### src/rtl/quad_encoder_gen.sv
// Quadrature encoder emulator: accepts a (direction, detents, period) command
// and walks a registered Gray-coded A/B pair one edge every `period` clocks.
module quad_encoder_gen #(
    parameter int CNT_W = 8,
    parameter int DIV_W = 16
) (
    input  logic             clk,
    input  logic             rst_n,
    input  logic             cmd_valid,
    output logic             cmd_ready,
    input  logic             cmd_dir,
    input  logic [CNT_W-1:0] cmd_steps,
    input  logic [DIV_W-1:0] cmd_period,
    input  logic             abort,
    output logic             enc_a,
    output logic             enc_b,
    output logic             busy,
    output logic             done
);

    typedef enum logic {IDLE, RUN} state_t;

    localparam logic [DIV_W-1:0] ONE_D = DIV_W'(1);
    localparam logic [CNT_W+1:0] ONE_E = (CNT_W + 2)'(1);

    state_t           state, state_nxt;
    logic [DIV_W-1:0] period_q, period_nxt;
    logic [DIV_W-1:0] timer_q, timer_nxt;
    logic [CNT_W+1:0] edge_q, edge_nxt;
    logic             dir_q, dir_nxt;
    logic             a_q, a_nxt;
    logic             b_q, b_nxt;
    logic             done_q, done_nxt;
    logic [DIV_W-1:0] eff_period;

    assign eff_period = (cmd_period == '0) ? ONE_D : cmd_period;

    always_ff @(posedge clk or negedge rst_n) begin
        if (!rst_n) begin
            state    <= IDLE;
            period_q <= '0;
            timer_q  <= '0;
            edge_q   <= '0;
            dir_q    <= 1'b0;
            a_q      <= 1'b0;
            b_q      <= 1'b0;
            done_q   <= 1'b0;
        end else begin
            state    <= state_nxt;
            period_q <= period_nxt;
            timer_q  <= timer_nxt;
            edge_q   <= edge_nxt;
            dir_q    <= dir_nxt;
            a_q      <= a_nxt;
            b_q      <= b_nxt;
            done_q   <= done_nxt;
        end
    end

    always_comb begin
        state_nxt  = state;
        period_nxt = period_q;
        timer_nxt  = timer_q;
        edge_nxt   = edge_q;
        dir_nxt    = dir_q;
        a_nxt      = a_q;
        b_nxt      = b_q;
        done_nxt   = 1'b0;
        case (state)
            IDLE: begin
                if (cmd_valid) begin
                    dir_nxt    = cmd_dir;
                    period_nxt = eff_period;
                    timer_nxt  = eff_period - ONE_D;
                    edge_nxt   = {cmd_steps, 2'b00};
                    if (cmd_steps == '0) begin
                        done_nxt = 1'b1;
                    end else begin
                        state_nxt = RUN;
                    end
                end
            end
            RUN: begin
                if (abort) begin
                    state_nxt = IDLE;
                    timer_nxt = '0;
                    edge_nxt  = '0;
                end else if (timer_q == '0) begin
                    // CW: 00->10->11->01, CCW: 00->01->11->10 (one bit flips per edge)
                    a_nxt     = dir_q ? ~b_q : b_q;
                    b_nxt     = dir_q ? a_q : ~a_q;
                    edge_nxt  = edge_q - ONE_E;
                    timer_nxt = period_q - ONE_D;
                    if (edge_q == ONE_E) begin
                        state_nxt = IDLE;
                        done_nxt  = 1'b1;
                        timer_nxt = '0;
                    end
                end else begin
                    timer_nxt = timer_q - ONE_D;
                end
            end
            default: state_nxt = IDLE;
        endcase
    end

    assign enc_a     = a_q;
    assign enc_b     = b_q;
    assign done      = done_q;
    assign busy      = (state == RUN);
    assign cmd_ready = (state == IDLE);

endmodule

### config.mk
export PLATFORM = ihp-sg13g2
export DESIGN_NAME = quad_encoder_gen
export DESIGN_NICKNAME = d
export VERILOG_FILES = /design/src/rtl/quad_encoder_gen.sv
export SDC_FILE = /design/constraint.sdc
export NUM_CORES = 1
export LEC_CHECK = 0
export BUFFER_PORTS_ARGS = -buffer_cell sg13g2_buf_2
export CAP_MARGIN = 10
export CORE_AREA = 18 18 149 152
export CTS_BUF_LIST = sg13g2_buf_4
export DETAILED_ROUTE_END_ITERATION = 12
export DIE_AREA = 0 0 167 170
export GPL_TIMING_DRIVEN = 0
export HOLD_SLACK_MARGIN = 0.06
export PLACE_DENSITY = 0.59
export SYNTH_ARGS = -nofsm -noshare
export SYNTH_HDL_FRONTEND = slang
export SYNTH_SLANG_ARGS = --single-unit
### constraint.sdc
create_clock -name clk -period 3.03 [get_ports clk]
set_clock_uncertainty 0.2 [all_clocks]
set_input_delay 0.909 -clock clk [delete_from_list [all_inputs] [get_ports clk]]
set_output_delay 0.909 -clock clk [all_outputs]
set_load 0.02 [all_outputs]
==> results.sh, run 1 <==
export IMPL_outcome="finished, final reports clean"
export IMPL_synth_area_um2=5910
export IMPL_rrSetupSlack_ps=1110
export IMPL_powerDensity_nw_per_um2=271
export IMPL_grt_usage=0.0662
export IMPL_ctsHoldBuffers=0
export IMPL_startpoint_type="input pin"
export IMPL_cts_tree="built"
export IMPL_grt_max_degree=9
export IMPL_yosys_register_bits=47
export IMPL_htree_levels=3
export IMPL_endpoint_kind="register"
export IMPL_period_share=0.827
export IMPL_synth_cell_types=36
export IMPL_placed_area_um2=6300
export IMPL_initial_core_util=0.342
export IMPL_post_cts_setup_buffers=0
export IMPL_setup_viol=0
export IMPL_fin_crit_ps=2510
export IMPL_synth_top_area_share=0.390
export IMPL_synthCells=403
export IMPL_synth_most_common_cell="o21ai_1"
export IMPL_rsz0062_at_grt="false"
export IMPL_ios=34
export IMPL_grtUsagemetal4=0
export IMPL_area_growth_pct=8.91
export IMPL_fp_dieW_um=167
export IMPL_setup_tns_ps=0
export IMPL_first_pass_iters=4
export IMPL_grtUsagemetal2=0.166
export IMPL_min_to="timer_q[12]$_DFFE_PN0P_"
export IMPL_synth_main_ff_cell="dfrbpq_1"
export IMPL_crit_fanout=8
export IMPL_gr_total_overflow=0
export IMPL_drv_fanout=0
export IMPL_dpl_cell_count=450
export IMPL_grt_pass1_wl_um=21200
export IMPL_clk_latency_ps=240
export IMPL_hold_depth=2
export IMPL_routedWlPerCell_um=29.2
export IMPL_gp_congestion=0.506
export IMPL_drv_cap=0
export IMPL_preCtsSetupSlack_ps=278
export IMPL_ff2ff_path_depth=11
export IMPL_crit_type="in2reg"
export IMPL_cts_sinks=47
export IMPL_r2r_end="edge_q[2]$_DFFE_PN0P_"
export IMPL_syn_area_per_cell_um2=14.7
export IMPL_yosysTopAreaCell="dfrbpq_1"
export IMPL_hp_start="timer_q[12]$_DFFE_PN0P_"
export IMPL_num_rows=35
export IMPL_fin_ws_ps=523
export IMPL_ant_nets=0
export IMPL_die_h_um=170
export IMPL_yosysWarnings=1
export IMPL_grt_busiest_layer="Metal2"
export IMPL_numPortBuffers=27
export IMPL_ys_seq_area_frac=0.390
export IMPL_antenna_found_initial=0
export IMPL_ctsResizeCount=0
export IMPL_tap_cell_count=0
export IMPL_synthesis_nets=432
export IMPL_synthTopCellsByCount="o21ai_1 (52), dfrbpq_1 (47), nor2_1 (36), a21oi_1 (28), nand2_1 (25)"
export IMPL_timing_slew_headroom=0.791
export IMPL_leakage_nw=699
export IMPL_fmax_mhz=399
export IMPL_critical_path_required_ps=2940
export IMPL_totalWireLength_um=13400
export IMPL_vias_per_cell=6.89
export IMPL_drive_gt1_frac=0.135
export IMPL_drtIter0Drc=195
export IMPL_grt_pass1_vias=3195
export IMPL_report_final_slew_viol_count=0
export IMPL_final_area_um2=6430
export IMPL_dieArea_um2=28400
export IMPL_num_antenna_cells=0
export IMPL_final_hold_violation_count=0
export IMPL_tightestPinTransition_ps=524
export IMPL_drc=0
export IMPL_worst_ep_arrival_time_ps=2420
export IMPL_numCtsBuffers=9
export IMPL_fp_coreArea_um2=17300
export IMPL_dp_hpwl_um=10500
export IMPL_yosys_top_cells_area="dfrbpq_1 (39%), o21ai_1 (8.0%), nor2_1 (4.4%)"
export IMPL_cts_buffer_depth=2
export IMPL_fin_cells=460
export IMPL_r2r_start="timer_q[0]$_DFFE_PN0P_"
export IMPL_metal3_usage=0.107
export IMPL_vias=3169
export IMPL_path_clk_slew_ps=40
export IMPL_peakVddDrop_v=0.00688
export IMPL_root_buffer="buf_4"
export IMPL_nets=490
export IMPL_finish_utilization=0.372
export IMPL_hold_path_class="reg2reg"
==> where the power goes <==
part	internal [mW]	switching, mW	total (mW)
Sequential	1.00	0.0797	1.08
Clock	0.110	0.147	0.258
Combinational	0.177	0.229	0.406
Total	1.29	0.456	1.74
==> flip-flops by register name (all words and copies together), names as in the netlist <==
register / cells
busy: 1
dir_q: 1
done: 1
edge_q: 10
enc_a: 1
enc_b: 1
period_q: 16
timer_q: 16
==> placed cells by master, fill, tap and decap left out, types with 13 or more instances in the layout <==
| cell | instances |
|---|---|
| nor2_1 | 36 |
| nor3_1 | 21 |
| dfrbpq_1 | 47 |
| buf_2 | 33 |
| mux2_1 | 14 |
| a21oi_1 | 28 |
| nand2_1 | 25 |
| buf_1 | 38 |
| inv_1 | 21 |
| a22oi_1 | 18 |
| nand3_1 | 13 |
| o21ai_1 | 52 |
==> final cells by class <==
class,instances,area (um2)
sequential,47,2300
multi-input combinational,307,3200
inverter,20,109
fill,1140,10800
timing repair buffer,47,390
clock inverter,1,5.44
clock buffer,9,131
buffer,29,298
==> worst max-delay path, stage by stage <==
cell and delay, ps:
buf_1 80, buf_1 210, inv_1 110, buf_1 210
nand2_1 310, nand2_2 150, buf_4 130, buf_1 160
o21ai_1 100, o21ai_1 40
==> through the flow <==
stage	hold WS, ps	total power [mW]
final	96.1	1.74
after global routing	112	1.83
after CTS	96.7	1.75
after detailed placement	83.0	1.49
after global placement	83.0	1.47
after floorplan	68.0	1.36
==> logic make-up after synthesis <==
family	after synthesis	share of synthesized area
AO/OA/AOI/OAI	110	0.184
AND/OR/NAND/NOR	168	0.278
multiplexers	14	0.0430
buffers and inverters	49	0.0688
XOR/XNOR	15	0.0369
flip-flops	47	0.390
==> how the worst max path moves through the flow <==
stage / slack [ps] / depth (start not counted) / to / from
after CTS: 530 / 10 / edge_q[2]$_DFFE_PN0P_ / cmd_valid
after floorplan: 860 / 7 / timer_q[14]$_DFFE_PN0P_ / cmd_period[1]
after global placement: 380 / 6 / timer_q[5]$_DFFE_PN0P_ / cmd_valid
after detailed placement: 280 / 10 / edge_q[2]$_DFFE_PN0P_ / cmd_valid
after global routing: 380 / 10 / edge_q[3]$_DFFE_PN0P_ / cmd_valid
final: 520 / 10 / edge_q[2]$_DFFE_PN0P_ / cmd_valid
==> layer usage <==
layer | up-vias | wire length, um
Metal1 | 1612 | -
Metal5 | - | 0
Metal4 | 0 | 500
Metal3 | 83 | 6190
Metal2 | 1474 | 6760
(Power assumes the default switching activity.)
==> inputs of run 2 (changes only) <==
ABC_AREA = 1   (was not set)
CORE_AREA = 18 18 146 149   (was 18 18 149 152)
DIE_AREA = 0 0 164 167   (was 0 0 167 170)
PLACE_DENSITY = 0.58   (was 0.59)
clock period = 2.63 ns   (was 3.03 ns; I/O delays follow)
==> run 2 against run 1 <==
Sequential cell count stayed put. Combinational power grew 5.2%. Clock power up 13%. Global-route usage is 0.45 points lower. Routed wire length down 9.9%. Final cell count up 5.4%. Die area is 3.5% lower. Clock-buffer cell count did not move. Final area decreased by 3.5%.
==> results.sh, run 2 <==
export IMPL_grt_usage=0.0617
export IMPL_ios=34
export IMPL_fp_dieW_um=164
export IMPL_gr_total_overflow=0
export IMPL_dieArea_um2=27400
export IMPL_ctsHoldBuffers=0
export IMPL_initial_core_util=0.339
export IMPL_period_share=0.897
export IMPL_final_cell_mix="nor2_1 (70), nand2_1 (62), inv_1 (47), dfrbpq_1 (47), a21oi_1 (38)"
export IMPL_htree_levels=3
export IMPL_combinationalPowerShare=0.219
export IMPL_worst_ep_arrival_time_ps=2280
export IMPL_drive_gt1_frac=0.118
export IMPL_timing_slew_headroom=0.892
export IMPL_synth_area_mux_share=0.0163
export IMPL_area_growth_pct=11.6
export IMPL_multi_input_area_um2=2920
export IMPL_routedWlPerCell_um=25.0
export IMPL_p_int_mw=1.46
export IMPL_hold_path_class="reg2reg"
export IMPL_yosysTopAreaCell="dfrbpq_1"
export IMPL_powerDensity_nw_per_um2=314
export IMPL_synthTopCellsByCount="nor2_1 (70), nand2_1 (62), dfrbpq_1 (47), inv_1 (46), a21oi_1 (38)"
export IMPL_synth_area_um2=5560
export IMPL_gp_congestion=0.482
export IMPL_ff2ff_path_depth=15
export IMPL_endpoint="timer_q[14]$_DFFE_PN0P_"
export IMPL_clk_latency_ps=240
export IMPL_die_h_um=167
export IMPL_cts_sinks=47
export IMPL_drc=0
export IMPL_drtIter0Drc=142
export IMPL_tightestPinTransition_ps=270
export IMPL_num_antenna_cells=0
export IMPL_report_final_slew_viol_count=0
export IMPL_synthesis_nets=444
export IMPL_first_pass_iters=4
export IMPL_startpoint_type="input pin"
export IMPL_synthCells=415
export IMPL_totalWireLength_um=12100
export IMPL_numPortBuffers=33
export IMPL_topRoutingLayerUsed="Metal4"
export IMPL_critical_path_required_ps=2550
export IMPL_final_area_um2=6210
export IMPL_fmax_mhz=424
export IMPL_seq_area_um2=2300
export IMPL_final_hold_violation_count=0
export IMPL_wl_metal2_um=6100
export IMPL_num_rows=34
export IMPL_cp_startpoint="cmd_period[7]"
export IMPL_antenna_found_initial=0
export IMPL_yosys_top_cells_area="dfrbpq_1 (41%), nor2_1 (9.1%), nand2_1 (8.1%)"
export IMPL_seqPwrFrac=0.631
export IMPL_cts_tree="built"
export IMPL_vias_per_cell=5.91
export IMPL_fin_crit_ps=2360
export IMPL_crit_type="in2reg"
export IMPL_drv_cap=0
export IMPL_peakVddDrop_v=0.00719
export IMPL_setup_tns_ps=0
export IMPL_placed_area_um2=6010
export IMPL_grt_pass1_vias=2958
export IMPL_dpl_cell_count=469
export IMPL_path_clk_slew_ps=50
export IMPL_outcome="finished, final reports clean"
export IMPL_nFillCells=1107
export IMPL_synth_xor_area_frac=0.0914
export IMPL_synth_comb_area_leader="simple AND/OR/NAND/NOR gates"
export IMPL_grt_max_degree=9
export IMPL_fp_coreArea_um2=16400
export IMPL_p_switching_mw=0.489
export IMPL_synth_most_common_cell="nor2_1"
export IMPL_rsz0062_at_grt="false"
export IMPL_cts_buffer_depth=2
export IMPL_r2r_end="timer_q[11]$_DFFE_PN0P_"
export IMPL_endpoint_kind="register"
export IMPL_yosysWarnings=1
export IMPL_setup_viol=0
export IMPL_r2r_start="timer_q[0]$_DFFE_PN0P_"
export IMPL_synth_top_area_share=0.414
export IMPL_drv_fanout=0
export IMPL_metal4WireLength_um=258
export IMPL_pwr_share_clk=0.150
export IMPL_vias=2864
export IMPL_yosys_register_bits=47
export IMPL_numCtsBuffers=9
export IMPL_wl_metal3_um=5750
export IMPL_largestRegisters="period_q: 16 flops, timer_q: 16 flops, edge_q: 10 flops"
export IMPL_finalPower_mw=1.95
export IMPL_nets=515
export IMPL_leakage_nw=653
export IMPL_synth_cell_types=26
export IMPL_switching_share=0.251
export IMPL_crit_fanout=5
export IMPL_rrSetupSlack_ps=290
export IMPL_grt_pass1_wl_um=18800
export IMPL_synth_main_ff_cell="dfrbpq_1"
export IMPL_synth_compound_area_frac=0.136
export IMPL_ys_seq_area_frac=0.414
export IMPL_yosys_area_share_simple=0.279
export IMPL_root_buffer="buf_4"
export IMPL_tap_cell_count=0
export IMPL_dp_hpwl_um=9710
export IMPL_ant_nets=0
export IMPL_final_common_cell="nor2_1"
export IMPL_syn_area_per_cell_um2=13.4
export IMPL_fin_cells=485
run 2: worst min-delay path by stage:
stage | startpoint | end | slack [ps] | cells past startpoint
after floorplan | period_q[15]$_DFFE_PN0P_ | period_q[15]$_DFFE_PN0P_ | 80 | 2
after global placement | timer_q[8]$_DFFE_PN0P_ | timer_q[8]$_DFFE_PN0P_ | 90 | 2
after detailed placement | period_q[15]$_DFFE_PN0P_ | period_q[15]$_DFFE_PN0P_ | 90 | 2
after CTS | timer_q[12]$_DFFE_PN0P_ | timer_q[12]$_DFFE_PN0P_ | 110 | 2
after global routing | timer_q[2]$_DFFE_PN0P_ | timer_q[2]$_DFFE_PN0P_ | 130 | 2
final | period_q[15]$_DFFE_PN0P_ | period_q[15]$_DFFE_PN0P_ | 110 | 2
run 2: cell type report:
type,count,share of cell area
Buffer,10,0.0167
Multi-Input combinational cell,312,0.470
Inverter,46,0.0403
Sequential cell,47,0.371
Timing Repair Buffer,60,0.0807
Clock buffer,9,0.0210
Clock inverter,1,0.000877
run 2: worst max-delay path, cell delays in order:
cell,delay (ps)
buf_2,60
inv_1,70
nand2b_1,110
nor3_1,130
nand4_1,240
inv_1,70
nand2_1,140
nand3_1,160
nor2b_1,100
nand2_1,70
xnor2_1,90
a21oi_1,80
o21ai_1,60
nor2_1,60
nor2_1,50
run 2: power by group through the flow:
stage,Clock [mW],Combinational [mW],Sequential (mW)
finish,0.292,0.427,1.23
global route,0.328,0.482,1.24
CTS,0.298,0.429,1.23
detailed placement,0,0.423,1.24
global placement,0,0.398,1.24
floorplan,0,0.298,1.22
run 2: layer usage:
metal,global-route usage,up-vias
Metal5,0,-
Metal4,0,0
Metal3,0.105,52
Metal2,0.146,1277
Metal1,-,1535
run 2: cell families (layout without fill, tap and decap cells):
| logic type | count (synthesis) | in the layout |
|---|---|---|
| buf+inv | 56 | 126 |
| flops | 47 | 47 |
| mux | 5 | 5 |
| xor+xnor | 35 | 35 |
| compound gates | 81 | 81 |
| simple gates | 191 | 191 |
run 2: per-stage QoR:
step                utilization  worst slack (ps)  hold WS (ps)
floorplan                     -               384          78.0
global placement          0.357              -102          92.0
detailed placement        0.366              -351          93.2
CTS                       0.377              95.1           113
global route              0.378              13.2           128
finish                    0.378               271           112
run 2: what timing repair did:
action / in CTS / in global routing
resized for setup: 0 / 3
gates cloned: 0 / 0
setup buffers: 4 / 2
pin swaps: 2 / 3
setup endpoints to repair: 17 / 15
==> inputs of run 3 (changes only) <==
ABC_AREA = not set   (was 1)
CORE_AREA = 18 18 149 152   (was 18 18 146 149)
CTS_CLUSTER_SIZE = 8   (was not set)
DIE_AREA = 0 0 167 170   (was 0 0 164 167)
MAX_ROUTING_LAYER = Metal4   (was not set)
PLACE_DENSITY = 0.59   (was 0.58)
==> run 3 against run 2 <==
Total power is 2.9% higher. Final area is 3.6% higher. Clock-buffer cell count stayed put. Routed wire length is 11% higher. Die area is 3.7% higher. Setup slack worse by 8.2 ps. Register-to-register slack better by 420 ps. Via count is 9.8% higher. Final cell count is 5.2% lower. Maximum frequency is 0.35% lower. Highest routed layer unchanged.
==> results.sh, run 3 (synthesized netlist as in run 1, its figures left out) <==
export IMPL_post_cts_setup_buffers=0
export IMPL_final_hold_violation_count=0
export IMPL_htree_levels=3
export IMPL_drv_cap=0
export IMPL_cts_tree="built"
export IMPL_powerDensity_nw_per_um2=312
export IMPL_crit_path_max_incr_delay_ps=310
export IMPL_hold_path_class="reg2reg"
export IMPL_crit_family="buffers and inverters"
export IMPL_wl_metal2_um=6570
export IMPL_ant_nets=0
export IMPL_crit_type="in2reg"
export IMPL_grt_usage=0.0925
export IMPL_dp_hpwl_um=10500
export IMPL_hp_start="timer_q[12]$_DFFE_PN0P_"
export IMPL_report_final_slew_viol_count=0
export IMPL_vias=3144
export IMPL_tap_cell_count=0
export IMPL_clk_latency_ps=240
export IMPL_ctsResizeCount=0
export IMPL_setup_viol=0
export IMPL_slowest_stage="nand2_1"
export IMPL_root_buffer="buf_4"
export IMPL_die_h_um=170
export IMPL_r2r_end="edge_q[2]$_DFFE_PN0P_"
export IMPL_first_pass_iters=4
export IMPL_ff2ff_path_depth=11
export IMPL_final_cell_mix="o21ai_1 (52), dfrbpq_1 (47), buf_1 (38), nor2_1 (36), buf_2 (33)"
export IMPL_fp_coreArea_um2=17300
export IMPL_outcome="finished, final reports clean"
export IMPL_gr_total_overflow=0
export IMPL_startpoint_type="input pin"
export IMPL_cts_buffer_depth=2
export IMPL_timing_slew_headroom=0.798
export IMPL_min_to="timer_q[12]$_DFFE_PN0P_"
export IMPL_tightestPinTransition_ps=506
export IMPL_placed_area_um2=6300
export IMPL_grt_pass1_wl_um=21300
export IMPL_ios=34
export IMPL_antenna_found_initial=0
export IMPL_numCtsBuffers=9
export IMPL_crit_chain="buf_1 -> buf_1 -> inv_1 -> buf_1 -> nand2_1 -> nand2_2 -> buf_4 -> buf_1 -> o21ai_1 -> o21ai_1"
export IMPL_preCtsSetupSlack_ps=-2.00
export IMPL_final_common_cell="o21ai_1"
export IMPL_ctsHoldBuffers=0
export IMPL_peakVddDrop_v=0.00797
export IMPL_gp_congestion=0.626
export IMPL_grt_pass1_vias=3218
export IMPL_fp_dieW_um=167
export IMPL_wl_metal3_um=6180
export IMPL_nFillCells=1140
export IMPL_nets=490
export IMPL_final_area_um2=6430
export IMPL_area_growth_pct=8.91
export IMPL_rrSetupSlack_ps=710
export IMPL_initial_core_util=0.342
export IMPL_leakage_nw=699
export IMPL_grt_max_degree=9
export IMPL_worst_ep_arrival_time_ps=2270
export IMPL_routedWlPerCell_um=29.2
export IMPL_period_share=0.900
export IMPL_dieArea_um2=28400
export IMPL_drive_gt1_frac=0.135
export IMPL_setup_tns_ps=0
export IMPL_r2r_start="timer_q[0]$_DFFE_PN0P_"
export IMPL_rsz0062_at_grt="false"
export IMPL_cts_sinks=47
export IMPL_largestRegisters="period_q: 16 flops, timer_q: 16 flops, edge_q: 10 flops"
export IMPL_critical_path_buf_inv_count=6
export IMPL_drc=0
export IMPL_path_clk_slew_ps=50
export IMPL_fin_ws_ps=263
export IMPL_path_common_cell="buf_1"
export IMPL_totalWireLength_um=13400
export IMPL_fin_crit_ps=2370
export IMPL_drv_fanout=0
export IMPL_metal4WireLength_um=685
export IMPL_hold_depth=2
export IMPL_endpoint_kind="register"
export IMPL_vias_per_cell=6.83
export IMPL_numPortBuffers=27
export IMPL_critical_path_required_ps=2540
export IMPL_num_rows=35
export IMPL_num_antenna_cells=0
export IMPL_drtIter0Drc=201
export IMPL_fmax_mhz=422
export IMPL_crit_fanout=8
run 3: worst max path at each step:
stage | start | end | slack, ps | cells after the start
3_5_place_dp | cmd_valid | edge_q[2]$_DFFE_PN0P_ | -2 | 10
5_1_grt | cmd_valid | edge_q[3]$_DFFE_PN0P_ | 100 | 10
6_report | cmd_valid | edge_q[2]$_DFFE_PN0P_ | 260 | 10
2_1_floorplan | cmd_period[1] | timer_q[14]$_DFFE_PN0P_ | 580 | 7
4_1_cts | cmd_valid | edge_q[2]$_DFFE_PN0P_ | 250 | 10
3_3_place_gp | cmd_valid | timer_q[5]$_DFFE_PN0P_ | 100 | 6
run 3: routing by layer:
metal | vias up | track usage | part of all wire
Metal3 | 84 | 0.107 | 0.46
Metal2 | 1453 | 0.166 | 0.49
Metal5 | - | - | 0
Metal4 | 0 | 0 | 0.051
Metal1 | 1607 | - | -
run 3: worst reg2reg max path: stages (launching register included):
cell      delay [ps]
dfrbpq_1         210
buf_16            90
nor4_2           220
nand4_1          150
buf_2            130
o21ai_1           90
buf_2            150
nand2_2          130
buf_4            120
buf_1            140
o21ai_1          120
o21ai_1           50
run 3: layout make-up:
cell class / count / area (um2) / share of cell area
Clock inverter: 1 / 5.44 / 0.000846
Inverter: 20 / 109 / 0.0169
Clock buffer: 9 / 131 / 0.0203
Sequential cell: 47 / 2300 / 0.358
Multi-Input combinational cell: 307 / 3200 / 0.497
Timing Repair Buffer: 47 / 390 / 0.0606
Buffer: 29 / 298 / 0.0462
run 3: through the flow:
| stage | total power [mW] | hold WS [ps] | instances | util |
|---|---|---|---|---|
| 6_report | 2.00 | 93.6 | 460 | 0.372 |
| 3_3_place_gp | 1.70 | 83.0 | 430 | 0.356 |
| 3_5_place_dp | 1.72 | 83.0 | 450 | 0.365 |
| 4_1_cts | 2.01 | 96.7 | 460 | 0.372 |
| 2_1_floorplan | 1.57 | 68.0 | 403 | - |
| 5_1_grt | 2.11 | 112 | 460 | 0.372 |
run 3: where the power goes:
part	internal [mW]	switching, mW
Combinational	0.204	0.263
Sequential	1.15	0.0905
Clock	0.127	0.168
